`src/rtl/fp_align_unit_if.sv`:
```
// fp_align_unit_if: operand/result bus of the FP adder front end.
interface fp_align_unit_if;
   logic        in_valid, in_ready, out_valid, out_ready;
   logic [31:0] A, B, A_o, B_o, alignedResult;
   logic        signA, signB, ANaN, BNaN, Ainf, Binf, Azero, Bzero, Asub, Bsub;
   logic        alignedSign, carryOut, sticky;
   logic [7:0]  exponentOut;
   modport master (
      output in_valid, A, B, out_ready,
      input  in_ready, out_valid, A_o, B_o, alignedResult, signA, signB, ANaN, BNaN,
             Ainf, Binf, Azero, Bzero, Asub, Bsub, alignedSign, carryOut, sticky, exponentOut
   );
   modport slave (
      input  in_valid, A, B, out_ready,
      output in_ready, out_valid, A_o, B_o, alignedResult, signA, signB, ANaN, BNaN,
             Ainf, Binf, Azero, Bzero, Asub, Bsub, alignedSign, carryOut, sticky, exponentOut
   );
endinterface

```
`src/rtl/fp_align_unit.sv`:
```
// fp_align_unit: FP adder front end - unpack, swap, one-bit-per-cycle align, effective add/sub.
module fp_align_unit #(
   parameter int MAX_SHIFT = 32
) (
   input logic            clk,
   input logic            rst_n,
   fp_align_unit_if.slave bus
);
   typedef enum logic [1:0] {IDLE, SHIFT, ADD, DONE} state_t;
   localparam logic [7:0] maxShift = 8'(MAX_SHIFT);
   state_t      state, nextState;
   logic [1:0]  rstSync;
   logic        rstInt_n;
   logic [7:0]  diff, expL, expA, expB, effA, effB, diffIn;
   logic [31:0] sigL, sigS, sigA, sigB, sigSm;
   logic        stickyR, signL, special, bothSub;
   logic        nanA, nanB, infA, infB, zeroA, zeroB, subA, subB;
   logic        aLarger, isSpecial, clamp, effSub;
   logic [32:0] sum;
   // reset asserts asynchronously but releases on a clock edge
   always_ff @(posedge clk or negedge rst_n)
      if (!rst_n) rstSync <= 2'b00;
      else rstSync <= {rstSync[0], 1'b1};
   assign rstInt_n = rstSync[1];
   assign expA = bus.A[30:23];
   assign expB = bus.B[30:23];
   assign effA = expA == 8'd0 ? 8'd1 : expA;
   assign effB = expB == 8'd0 ? 8'd1 : expB;
   assign sigA = {expA != 8'd0, bus.A[22:0], 8'b0};
   assign sigB = {expB != 8'd0, bus.B[22:0], 8'b0};
   assign nanA = &expA & |bus.A[22:0];
   assign nanB = &expB & |bus.B[22:0];
   assign infA = &expA & ~|bus.A[22:0];
   assign infB = &expB & ~|bus.B[22:0];
   assign zeroA = ~|bus.A[30:0];
   assign zeroB = ~|bus.B[30:0];
   assign subA = ~|expA & |bus.A[22:0];
   assign subB = ~|expB & |bus.B[22:0];
   assign aLarger = bus.A[30:0] >= bus.B[30:0];
   assign diffIn = aLarger ? effA - effB : effB - effA;
   assign sigSm = aLarger ? sigB : sigA;
   assign isSpecial = |{nanA, nanB, infA, infB, zeroA, zeroB};
   assign clamp = diffIn >= maxShift;
   assign effSub = bus.signA ^ bus.signB;
   // L >= S|sticky always holds, so the subtract never borrows
   assign sum = effSub ? {1'b0, sigL} - {1'b0, sigS | {31'b0, stickyR}} : {1'b0, sigL} + {1'b0, sigS};
   assign bus.in_ready = state == IDLE;
   assign bus.out_valid = state == DONE;
   assign bus.sticky = stickyR;
   always_ff @(posedge clk or negedge rstInt_n)
      if (!rstInt_n) state <= IDLE;
      else state <= nextState;
   always_comb begin
      nextState = state;
      case (state)
         IDLE:    if (bus.in_valid) nextState = (isSpecial || clamp || diffIn == 8'd0) ? ADD : SHIFT;
         SHIFT:   if (diff == 8'd1) nextState = ADD;
         ADD:     nextState = DONE;
         DONE:    if (bus.out_ready) nextState = IDLE;
         default: nextState = IDLE;
      endcase
   end
   always_ff @(posedge clk or negedge rstInt_n)
      if (!rstInt_n) begin
         bus.A_o <= '0;
         bus.B_o <= '0;
         bus.signA <= 1'b0;
         bus.signB <= 1'b0;
         {bus.ANaN, bus.BNaN, bus.Ainf, bus.Binf, bus.Azero, bus.Bzero, bus.Asub, bus.Bsub} <= '0;
         bus.alignedSign <= 1'b0;
         bus.alignedResult <= '0;
         bus.carryOut <= 1'b0;
         bus.exponentOut <= '0;
         diff <= '0;
         expL <= '0;
         sigL <= '0;
         sigS <= '0;
         stickyR <= 1'b0;
         signL <= 1'b0;
         special <= 1'b0;
         bothSub <= 1'b0;
      end else if (state == IDLE && bus.in_valid) begin
         bus.A_o <= bus.A;
         bus.B_o <= bus.B;
         bus.signA <= bus.A[31];
         bus.signB <= bus.B[31];
         {bus.ANaN, bus.BNaN, bus.Ainf, bus.Binf, bus.Azero, bus.Bzero, bus.Asub, bus.Bsub} <=
            {nanA, nanB, infA, infB, zeroA, zeroB, subA, subB};
         diff <= diffIn;
         expL <= aLarger ? effA : effB;
         signL <= aLarger ? bus.A[31] : bus.B[31];
         sigL <= aLarger ? sigA : sigB;
         sigS <= (!isSpecial && clamp) ? 32'd0 : sigSm;
         stickyR <= !isSpecial && clamp && |sigSm;
         special <= isSpecial;
         bothSub <= subA && subB;
      end else if (state == SHIFT) begin
         sigS <= sigS >> 1;
         stickyR <= stickyR | sigS[0];
         diff <= diff - 8'd1;
      end else if (state == ADD) begin
         bus.alignedResult <= special ? 32'd0 : sum[31:0];
         bus.carryOut <= special ? 1'b0 : bothSub ? sum[31] : sum[32];
         bus.alignedSign <= (!special && sum == 33'd0) ? 1'b0 : signL;
         bus.exponentOut <= bothSub ? 8'd0 : expL;
      end
endmodule

```
`src/flat_wrapper.sv`:
```
// flat-port wrapper written by rule: the top's interface ports become plain ports
module fp_align_unit_flat 
#(
   parameter int MAX_SHIFT = 32
)
  (clk, rst_n, bus_in_valid, bus_A, bus_B, bus_out_ready, bus_in_ready, bus_out_valid, bus_A_o, bus_B_o, bus_alignedResult, bus_signA, bus_signB, bus_ANaN, bus_BNaN, bus_Ainf, bus_Binf, bus_Azero, bus_Bzero, bus_Asub, bus_Bsub, bus_alignedSign, bus_carryOut, bus_sticky, bus_exponentOut);
  fp_align_unit_if bus_i ();
  input logic clk;
  input logic rst_n;
  input wire logic [$bits(bus_i.in_valid)-1:0] bus_in_valid;
  input wire logic [$bits(bus_i.A)-1:0] bus_A;
  input wire logic [$bits(bus_i.B)-1:0] bus_B;
  input wire logic [$bits(bus_i.out_ready)-1:0] bus_out_ready;
  output wire logic [$bits(bus_i.in_ready)-1:0] bus_in_ready;
  output wire logic [$bits(bus_i.out_valid)-1:0] bus_out_valid;
  output wire logic [$bits(bus_i.A_o)-1:0] bus_A_o;
  output wire logic [$bits(bus_i.B_o)-1:0] bus_B_o;
  output wire logic [$bits(bus_i.alignedResult)-1:0] bus_alignedResult;
  output wire logic [$bits(bus_i.signA)-1:0] bus_signA;
  output wire logic [$bits(bus_i.signB)-1:0] bus_signB;
  output wire logic [$bits(bus_i.ANaN)-1:0] bus_ANaN;
  output wire logic [$bits(bus_i.BNaN)-1:0] bus_BNaN;
  output wire logic [$bits(bus_i.Ainf)-1:0] bus_Ainf;
  output wire logic [$bits(bus_i.Binf)-1:0] bus_Binf;
  output wire logic [$bits(bus_i.Azero)-1:0] bus_Azero;
  output wire logic [$bits(bus_i.Bzero)-1:0] bus_Bzero;
  output wire logic [$bits(bus_i.Asub)-1:0] bus_Asub;
  output wire logic [$bits(bus_i.Bsub)-1:0] bus_Bsub;
  output wire logic [$bits(bus_i.alignedSign)-1:0] bus_alignedSign;
  output wire logic [$bits(bus_i.carryOut)-1:0] bus_carryOut;
  output wire logic [$bits(bus_i.sticky)-1:0] bus_sticky;
  output wire logic [$bits(bus_i.exponentOut)-1:0] bus_exponentOut;
  assign bus_i.in_valid = bus_in_valid;
  assign bus_i.A = bus_A;
  assign bus_i.B = bus_B;
  assign bus_i.out_ready = bus_out_ready;
  assign bus_in_ready = bus_i.in_ready;
  assign bus_out_valid = bus_i.out_valid;
  assign bus_A_o = bus_i.A_o;
  assign bus_B_o = bus_i.B_o;
  assign bus_alignedResult = bus_i.alignedResult;
  assign bus_signA = bus_i.signA;
  assign bus_signB = bus_i.signB;
  assign bus_ANaN = bus_i.ANaN;
  assign bus_BNaN = bus_i.BNaN;
  assign bus_Ainf = bus_i.Ainf;
  assign bus_Binf = bus_i.Binf;
  assign bus_Azero = bus_i.Azero;
  assign bus_Bzero = bus_i.Bzero;
  assign bus_Asub = bus_i.Asub;
  assign bus_Bsub = bus_i.Bsub;
  assign bus_alignedSign = bus_i.alignedSign;
  assign bus_carryOut = bus_i.carryOut;
  assign bus_sticky = bus_i.sticky;
  assign bus_exponentOut = bus_i.exponentOut;
  fp_align_unit #(.MAX_SHIFT(MAX_SHIFT)) u_core (.clk(clk), .rst_n(rst_n), .bus(bus_i));
endmodule
```
`config.mk`:
```
export PLATFORM = asap7
export DESIGN_NAME = fp_align_unit_flat
export DESIGN_NICKNAME = d
export VERILOG_FILES = /design/src/rtl/fp_align_unit_if.sv /design/src/rtl/fp_align_unit.sv /design/src/flat_wrapper.sv
export SDC_FILE = /design/constraint.sdc
export NUM_CORES = 1
export LEC_CHECK = 0
export ABC_AREA = 1
export ABC_CLOCK_PERIOD_IN_PS = 377
export BUFFER_PORTS_ARGS = -buffer_cell BUFx2_ASAP7_75t_R
export CAP_MARGIN = 25
export CORE_MARGIN = 1
export CORE_UTILIZATION = 56
export CORNER = BC
export CTS_BUF_LIST = BUFx8_ASAP7_75t_R
export DETAILED_ROUTE_END_ITERATION = 12
export PLACE_DENSITY_LB_ADDON = 0.15
export SLEW_MARGIN = 40
export SYNTH_ARGS = -nofsm -noshare
export SYNTH_HDL_FRONTEND = slang
export SYNTH_SLANG_ARGS = --single-unit
```
`constraint.sdc`:
```
# times in ps, capacitances in fF
create_clock -name clk -period 377 [get_ports clk]
set_input_delay 75.4 -clock clk [delete_from_list [all_inputs] [get_ports clk]]
set_output_delay 75.4 -clock clk [all_outputs]
set_load 5 [all_outputs]
```
==> results_dict.tcl, run 1 <==
set metrics [dict create \
    first_pass_iters 4 \
    m2_length_mm 2.04 \
    violations "setup timing" \
    fin_ws_ps -0.780 \
    crit_chain "BUFx3 > NAND2x1 > INVx1 > NAND2x1 > OAI21x1 > BUFx3 > BUFx3 > NAND3x1 > NOR2x1 > OAI21x1 > NAND2x1 > AND2x4 > NAND2x1 > BUFx3 > NOR2x1 > OAI21x1 > NAND3x1 > NAND2x1 > NOR2x1 > NAND3x1 > OAI21x1 > NAND2x1" \
    h-tree-depth 4 \
    hold_buffers 0 \
    pin_count 187 \
    root_buffer "BUFx8" \
    ys.warnings.count 1 \
    startpoint_type "register" \
    start_util_pct 56.7 \
    syn_to_final_growth_pct 19.3 \
    hold_viol 0 \
    portBuffers 186 \
    slowest_delay_ps 49 \
    max_freq_mhz 2650 \
    rr_endpoint "u_core.bus.alignedSign$_DFFE_PN0P_" \
    gp_congestion 0.617 \
    drv_slew 0 \
    skew_ps 4.61 \
    fin_util_pct 67.7 \
    grt_use_total_pct 13.2 \
    synth.yosys.seq_area_share_pct 31.4 \
    design_power_total_mw 1.37 \
    period_minus_slack_ps 378 \
    r2r_cells 22 \
    nets 2549 \
    row_count 75 \
    crit_top_cell "NAND2x1" \
    hold_class "in -> async" \
    setup_tns_ps -0.780 \
    crit_arrival_ps 416 \
    crit_end "u_core.bus.alignedSign$_DFFE_PN0P_" \
    r2r_setup_slack_ps -0.8 \
    path_class "reg -> reg" \
    drive_above_1_share_pct 24.7 \
    wl_per_cell_um 2.07 \
    status "complete, but fails checks" \
    drc 0 \
    slowest_stage "DFFASRHQNx1" \
    pre_cts_ws_ps -1.24 \
    critPathCaptureType "register" \
    die_height_um 22.5 \
    clock-sinks 194 \
    coreArea_um2 413 \
    final_cell_mix "INVx1, NOR2x1, AO21x1" \
    finalWirelength_mm 5.48 \
    finalSetupViolCount 1 \
    antennaDiodeCount 0 \
    rr_startpoint "u_core.sigS[4]$_DFFE_PN0P_" \
    hold_ws_ps 11.2 \
    vias 18544 \
    clk_pin_slew_ps 17 \
    ir_worst_vdd_uv 3050 \
    critPathMaxFanout 4 \
    clock_latency_ps 54 \
    m4WireLength_um 582 \
    dieWidth_um 22.5 \
    routed.top_layer "M5" \
    ys_types 38 \
    drt_iter0_drc 377 \
    synth_area_um2 234 \
    placed_area_um2 270 \
    slew_headroom_pct 48.1 \
    rsz0062_at_grt "true" \
    ant_nets 0 \
    syn_avg_cell_area_um2 0.119 \
    clock_path_buffers 2 \
    fillers 2249 \
    grt_pass1_vias 16789 \
    p_per_area_nw_per_um2 4900 \
    final_common_cell "INVx1" \
    grt_pass1_wl_mm 8.60 \
    p_leak_nw 182 \
    grt_max_degree 85 \
    final_cells 2644 \
    worstPathRequired_ps 415 \
    maxCapViolCount 0 \
    cts_tree "built" \
    die-area_um2 504 \
    worst_pin_slew_ps 166 \
    cp-startpoint "u_core.sigS[4]$_DFFE_PN0P_" \
    place.detailed.hpwl_mm 4.56 \
    via_per_inst 7.01 \
    netlist_instances 1967 \
    fin_crit_sh_pct 100 \
    dp.cells 2585 \
    final_cell_area_um2 280 \
    grt_overflow 0 \
    cts_buffers 17 \
    m3_length_mm 2.72 \
    ys_ff_latch 194 \
]
==> layer usage <==
metal  up-vias  track usage, %
M7           -               0
M4         138            3.93
M3        1147            26.5
M1        7163               -
M5           0            3.00
M2       10096            31.4
M6           0               0
==> critical path, delay by kind of cell (launching register included) <==
family                 cells  cell delay (ps)
buffers and inverters      5               83
AO/OA/AOI/OAI              4               51
AND/OR/NAND/NOR           13              171
flip-flops                 1               49
==> state kept, by name (all words and copies together) (netlist names), 2 cells and up <==
signal and flops:
u_core.bus.alignedResult 32, u_core.sigS 32, u_core.bus.A_o 31, u_core.bus.B_o 31, u_core.sigL 24, u_core.bus.exponentOut 8, u_core.diff 8, u_core.expL 8
u_core.rstSync 2, u_core.state 2
==> worst min path at each step <==
stage / depth (start not counted) / startpoint / to / slack (ps)
after floorplan: 1 / u_core.rstSync[0]$_DFF_PN0_ / u_core.rstSync[1]$_DFF_PN0_ / 31
after global placement: 1 / u_core.rstSync[0]$_DFF_PN0_ / u_core.rstSync[1]$_DFF_PN0_ / 31
after detailed placement: 1 / u_core.rstSync[0]$_DFF_PN0_ / u_core.rstSync[1]$_DFF_PN0_ / 32
after CTS: 1 / rst_n / u_core.rstSync[0]$_DFF_PN0_ / 8
after global routing: 1 / rst_n / u_core.rstSync[0]$_DFF_PN0_ / 7
final: 1 / rst_n / u_core.rstSync[0]$_DFF_PN0_ / 11
==> cell usage after synthesis <==
cell type / count / area [um2]
INVx2: 8 / 0.467
BUFx4f: 3 / 0.350
TIEHIx1: 1 / 0.0437
AND5x1: 6 / 0.700
OR4x1: 6 / 0.612
INVx4: 1 / 0.0875
AND3x1: 31 / 2.71
OA211x2: 4 / 0.467
NAND2x1: 197 / 17.2
DFFASRHQNx1: 194 / 73.5
XOR2x2: 37 / 5.93
OAI22x1: 12 / 1.75
NAND3x1: 56 / 8.98
NOR2x2: 8 / 1.17
MAJx2: 8 / 1.05
NOR2x1: 268 / 23.4
AO22x1: 25 / 3.28
NAND2x2: 8 / 1.17
AO32x1: 19 / 2.22
BUFx3: 6 / 0.525
AND4x1: 10 / 1.02
BUFx2: 73 / 5.32
AND2x2: 57 / 4.99
AOI211x1: 4 / 0.700
OR5x1: 4 / 0.467
OR2x2: 1 / 0.0875
BUFx6f: 5 / 0.729
AND2x4: 1 / 0.146
AO21x1: 230 / 20.1
AOI21x1: 128 / 14.9
NOR3x1: 14 / 2.25
XNOR2x2: 12 / 1.92
OR3x1: 1 / 0.0875
AO221x1: 2 / 0.292
OAI21x1: 134 / 15.6
AOI22x1: 3 / 0.437
INVx1: 348 / 15.2
OA21x2: 42 / 4.29
==> power by group <==
part / total, mW / internal (mW) / leakage (nW) / switching, mW
clock network: 0.588 / 0.244 / 4.12 / 0.343
registers: 0.532 / 0.532 / 22.1 / 0.000275
logic: 0.251 / 0.0880 / 155 / 0.163
==> area by class of cell <==
cell class	count	area [um2]	share of cell area (%)
Clock buffer	17	2.97	1.06
Tie cell	195	8.53	3.05
Multi-Input combinational cell	1328	139	49.6
Timing Repair Buffer	388	32.0	11.5
Sequential cell	194	73.5	26.3
Inverter	357	15.8	5.66
Tap cell	150	4.37	1.56
Clock inverter	15	3.60	1.29
==> cells by family (layout without fill, tap and decap cells) <==
group | after synthesis | count (layout) | synth area share (%)
AND/OR/NAND/NOR | 668 | 668 | 27.8
buffers and inverters | 444 | 777 | 9.69
AO/OA/AOI/OAI | 603 | 603 | 27.4
adder cells (fa/ha/maj) | 8 | 8 | 0.448
flip-flops | 194 | 194 | 31.4
XOR/XNOR | 49 | 49 | 3.35
other | 1 | 195 | 0.0187
==> repair_timing <==
action                     in CTS  in global routing
resized for setup               2                  6
hold endpoints to repair        0                  0
setup endpoints to repair       2                  2
pin swaps                       7                 20
setup buffers                   6                 21
gates cloned                    0                  0
No activity file was read; power rests on OpenSTA's default activity.
==> run 2, diff against run 1 <==
- CORE_MARGIN: 1 -> default
- SETUP_SLACK_MARGIN: default -> 20.0
==> run 2 against run 1 <==
Sequential power barely moved. Die area did not move. Largest cell class unchanged. Setup slack improved by 8.4 ps. Total power rose by 0.66%. First-iteration DRC count rose by 4.2%. Cell count rose by 4.0%. Core utilization rose by 3.0 points. The run now ends clean. Critical endpoint is now u_core.bus.carryOut$_DFFE_PN0P_. Clock power fell by 2%. Global-route usage rose by 0.44 points.
==> results_dict.tcl, run 2 (synthesized netlist as in run 1, its figures left out) <==
set metrics [dict create \
    hold_class "in -> async" \
    final_cell_mix "INVx1, BUFx3, NOR2x1" \
    critPathMaxFanout 6 \
    cts_buffers 17 \
    rsz0062_at_grt "true" \
    sw_frac_of_total_pct 36.8 \
    final_cell_area_um2 292 \
    via_per_inst 6.94 \
    finalSetupViolCount 0 \
    nets 2656 \
    fin_ws_ps 7.65 \
    row_count 75 \
    r2r_setup_slack_ps 8 \
    m4WireLength_um 636 \
    syn_to_final_growth_pct 24.6 \
    drt_iter0_drc 393 \
    grt_pass1_wl_mm 8.92 \
    period_minus_slack_ps 369 \
    rr_startpoint "u_core.sigS[1]$_DFFE_PN0P_" \
    status "completed" \
    grt_overflow 0 \
    first_pass_iters 4 \
    startpoint_type "register" \
    rr_endpoint "u_core.bus.carryOut$_DFFE_PN0P_" \
    crit_arrival_ps 406 \
    ant_nets 0 \
    place.detailed.hpwl_mm 4.65 \
    antennaDiodeCount 0 \
    clock_latency_ps 53 \
    clk_pin_slew_ps 18 \
    drive_above_1_share_pct 29.5 \
    p_sw_uw 508 \
    p_per_area_nw_per_um2 4730 \
    drv_slew 0 \
    placed_area_um2 275 \
    vias 19092 \
    pwr-share-seq_pct 38.5 \
    critPathCaptureType "register" \
    h-tree-depth 4 \
    die-area_um2 504 \
    root_buffer "BUFx8" \
    finalWirelength_mm 5.68 \
    coreArea_um2 413 \
    portBuffers 186 \
    clock-sinks 194 \
    clockPowerShare_pct 41.6 \
    drc 0 \
    slew_headroom_pct 48.4 \
    grt_use_total_pct 13.7 \
    fin_util_pct 70.7 \
    dieWidth_um 22.5 \
    final_common_cell "INVx1" \
    cp-startpoint "u_core.sigS[1]$_DFFE_PN0P_" \
    skew_ps 5.17 \
    top_regs "u_core.bus.alignedResult: 32 flops, u_core.sigS: 32 flops" \
    p_leak_nw 197 \
    grt_pass1_vias 17379 \
    start_util_pct 56.7 \
    m3_length_mm 2.88 \
    worst_pin_slew_ps 165 \
    m2_length_mm 2.07 \
    internal_power_uw 872 \
    wl_per_cell_um 2.07 \
    fin_crit_sh_pct 98.0 \
    clock_path_buffers 2 \
    cts_tree "built" \
    grt_max_degree 54 \
    pin_count 187 \
    max_freq_mhz 2710 \
    hold_viol 0 \
    pwr-share-comb_pct 19.9 \
    ir_worst_vdd_uv 3890 \
    gp_congestion 0.609 \
    worstPathRequired_ps 414 \
    pre_cts_ws_ps -12.0 \
    maxCapViolCount 0 \
    die_height_um 22.5 \
    path_class "reg -> reg" \
    r2r_cells 20 \
]
run 2: repair_timing:
| action | 4_1_cts | 5_1_grt |
|---|---|---|
| endpoints found under the setup margin | 4 | 6 |
| endpoints found under the hold margin | 0 | 0 |
| gates resized for setup | 23 | 9 |
| setup buffers | 71 | 24 |
| hold buffers | 0 | 0 |
| pin swaps | 79 | 47 |
run 2: worst max-delay path, cell delays in order (launching register included):
cell and delay (ps):
DFFASRHQNx1 53, NAND2x2 16, NOR2x2 16, NAND2x1 17, OAI21x1 20, BUFx3 23
NAND3x1 10, XNOR2x2 26, NOR2x1 10, INVx1 10, NAND2x1 12, INVx1 11
AND2x2 19, NAND2x2 8, NOR2x1 10, OAI21x1 9, NAND2x1 11, XNOR2x2 28
BUFx3 15, AND2x4 14, OAI22x1 8
run 2: worst max-delay path by stage:
stage                                               to  slack [ps]  depth (start not counted)
detailed placement         u_core.sigS[25]$_DFFE_PN0P_         -12                         20
finish                 u_core.bus.carryOut$_DFFE_PN0P_           8                         20
global placement           u_core.sigS[23]$_DFFE_PN0P_         -10                         20
floorplan                  u_core.sigS[16]$_DFFE_PN0P_           9                         19
CTS                    u_core.bus.carryOut$_DFFE_PN0P_          10                         20
global route        u_core.bus.alignedSign$_DFFE_PN0P_          -3                         22
run 2: final cells by class:
class / instances / area [um2]
clock buffers: 17 / 2.97
clock inverters: 15 / 3.28
fillers: 2182 / 121
inverters: 357 / 16.4
multi-input cells: 1328 / 141
flip-flops and latches: 194 / 73.5
well taps: 150 / 4.37
tie cells: 195 / 8.53
repair buffers: 495 / 41.8
run 2: per-layer routing:
metal	global-route usage (%)	part of all wire, %	vias up
M3	28.3	51	1153
M5	2.23	1.7	0
M6	0	0	0
M1	-	-	7374
M2	32.0	36	10461
M7	0	0	-
M4	4.02	11	104
run 2: power groups by stage:
stage / combinational [mW] / clock, mW / sequential [mW]
2_1_floorplan: 0.189 / 0 / 0.551
6_report: 0.275 / 0.574 / 0.532
4_1_cts: 0.273 / 0.579 / 0.532
3_3_place_gp: 0.267 / 0 / 0.547
3_5_place_dp: 0.273 / 0 / 0.547
5_1_grt: 0.287 / 0.602 / 0.531
run 2: metrics by stage:
stage | cells | power [mW] | hold WS [ps] | setup TNS [ps]
finish | 2751 | 1.38 | 11.2 | 0
global route | 2751 | 1.42 | 8.07 | -3.50
floorplan | 2161 | 0.740 | 30.8 | 0
global placement | 2622 | 0.815 | 31.0 | -135
detailed placement | 2624 | 0.820 | 31.8 | -192
CTS | 2727 | 1.38 | 8.69 | 0
==> run 3, diff against run 2 <==
- ABC_AREA: 1 -> default
- CORE_UTILIZATION: 56 -> 55
==> run 3 against run 2 <==
The flow now finishes with violations (setup timing). Worst hold slack improved by 1.6 ps. Via count decreased by 15%. Cell count decreased by 20%.
==> results_dict.tcl, run 3 <==
set metrics [dict create \
    synthAdderAreaFrac_pct 1.83 \
    grt_pass1_wl_mm 7.54 \
    path_buf_inv 0 \
    final_common_cell "INVx1" \
    synth_area_um2 201 \
    ys_ff_latch 194 \
    slew_headroom_pct 53.2 \
    synth_comb_area_leader "compound AO/OA/AOI/OAI gates" \
    crit_arrival_ps 436 \
    hold_viol 0 \
    root_buffer "BUFx8" \
    syn_to_final_growth_pct 22.7 \
    critPathCaptureType "register" \
    synth_compound_area_share_pct 24.5 \
    ys.flop_type "DFFASRHQNx1" \
    ant_nets 0 \
    synth_top_area_cell "DFFASRHQNx1" \
    netlist_instances 1509 \
    fin_util_pct 68.5 \
    vias 16164 \
    yosysMostFrequentCell "INVx1" \
    synthTopCellsByCount "INVx1, DFFASRHQNx1, AO21x1" \
    skew_ps 4.63 \
    clock_path_buffers 2 \
    rsz0062_at_grt "true" \
    gp_congestion 0.615 \
    worstPathRequired_ps 422 \
    row_count 70 \
    die-area_um2 446 \
    clock_latency_ps 53 \
    nets 2111 \
    via_per_inst 7.36 \
    drt_iter0_drc 284 \
    fin_crit_sh_pct 104 \
    worst_pin_slew_ps 150 \
    h-tree-depth 4 \
    start_util_pct 55.8 \
    drc 0 \
    fin_ws_ps -13.7 \
    place.detailed.hpwl_mm 3.85 \
    period_minus_slack_ps 391 \
    synth_top_area_share_pct 36.6 \
    finalWirelength_mm 4.79 \
    hold_class "in -> async" \
    startpoint_type "register" \
    maxCapViolCount 0 \
    synth_xor_area_share_pct 7.59 \
    grt_overflow 0 \
    coreArea_um2 360 \
    slowest_delay_ps 50 \
    portBuffers 186 \
    slowest_stage "DFFASRHQNx1" \
    finalSetupViolCount 1 \
    path_class "reg -> reg" \
    ys.warnings.count 1 \
    status "complete, but fails checks" \
    synth.yosys.seq_area_share_pct 36.6 \
    max_freq_mhz 2560 \
    top_regs "u_core.bus.alignedResult: 32 flops, u_core.sigS: 32 flops" \
    grt_max_degree 73 \
    drv_slew 0 \
    critPathTopFamily "simple AND/OR/NAND/NOR gates" \
    synthTopCellsByArea "DFFASRHQNx1, AO21x1, AND2x2" \
    final_cell_mix "INVx1, BUFx3, TIEHIx1" \
    syn_avg_cell_area_um2 0.133 \
    async_reset_ff_share_pct 100 \
    antennaDiodeCount 0 \
    die_height_um 21.1 \
    grt_pass1_vias 14659 \
    hold_buffers 0 \
    critPathMaxFanout 5 \
    cts_tree "built" \
    cts_buffers 17 \
    wl_per_cell_um 2.18 \
    violations "setup timing" \
    dieWidth_um 21.1 \
    pin_count 187 \
    clk_pin_slew_ps 17 \
    drive_above_1_share_pct 40.7 \
    crit_chain "AND4x2 > AND5x2 > NOR3x1 > OR4x1 > OR3x1 > OA211x2 > OAI21x1 > AO211x2 > AO21x1 > XOR2x2 > OR5x1 > OR5x1 > OA211x2" \
    first_pass_iters 4 \
    clock-sinks 194 \
    yosys.area_share.simple_pct 21.0 \
    grt_use_total_pct 13.0 \
    ys_types 45 \
]
==> run 3: final timing paths <==
kind | slack [ps] | end | cells past startpoint | start
worst max-delay path | -14 | u_core.bus.alignedSign$_DFFE_PN0P_ | 13 | u_core.sigS[8]$_DFFE_PN0P_
worst min-delay path | 13 | u_core.rstSync[0]$_DFF_PN0_ | 1 | rst_n
worst max register to register | -14 | u_core.bus.alignedSign$_DFFE_PN0P_ | 13 | u_core.sigS[8]$_DFFE_PN0P_
worst min register to register | 32 | u_core.rstSync[1]$_DFF_PN0_ | 1 | u_core.rstSync[0]$_DFF_PN0_
max in group asynchronous | 217 | u_core.bus.alignedResult[7]$_DFFE_PN0P_ | 3 | u_core.rstSync[1]$_DFF_PN0_
min in group clk | 32 | u_core.rstSync[1]$_DFF_PN0_ | 1 | u_core.rstSync[0]$_DFF_PN0_
==> run 3: repair_timing <==
item / in CTS / in global routing
gates resized for setup: 9 / 10
pin swaps: 18 / 6
cloned: 1 / 1
setup endpoints to repair: 6 / 12
setup buffers: 6 / 5
==> run 3: area by class of cell <==
cell class              count  area (um2)
clock buffers              20        3.50
clock inverters            11        1.34
fillers                  2017         114
inverters                 219        9.62
multi-input cells        1000         111
flip-flops and latches    194        73.5
well taps                 140        4.08
tie cells                 195        8.53
repair buffers            416        35.0
==> run 3: stage by stage <==
stage	instances	setup WS, ps	instance area [um2]	setup TNS (ps)	hold WS, ps
after floorplan	1703	-28.3	210	-28.3	30.8
after global placement	2150	-21.9	240	-515	31.3
after detailed placement	2150	-23.0	240	-543	31.7
after CTS	2188	-12.7	246	-12.7	10.3
after global routing	2195	-22.2	247	-26.7	10.2
final	2195	-13.7	247	-13.7	12.8
==> run 3: cells by family (layout without fill, tap and decap cells) <==
group,count (synthesis),after routing
DFF,194,194
xor gates and xnor gates,95,95
AOI/OAI and AO/OA,435,435
buffers and inverters,314,666
and+or+nand+nor,442,442
other,1,195
adders and majority gates,28,28
==> run 3: per-layer routing <==
layer	share of wire (%)	track usage (%)	routed length (um)	up-vias
M7	0	0.0751	0	-
M6	0	0	0	2
M5	2.5	2.85	121	2
M4	14	5.03	655	119
M3	47	24.6	2250	1069
M2	37	31.2	1760	8890
M1	-	-	-	6082
Power of run 3 is left out: the tool's default activity adds up to more than one toggle a clock period on the data nets, which glitch-free logic cannot reach.
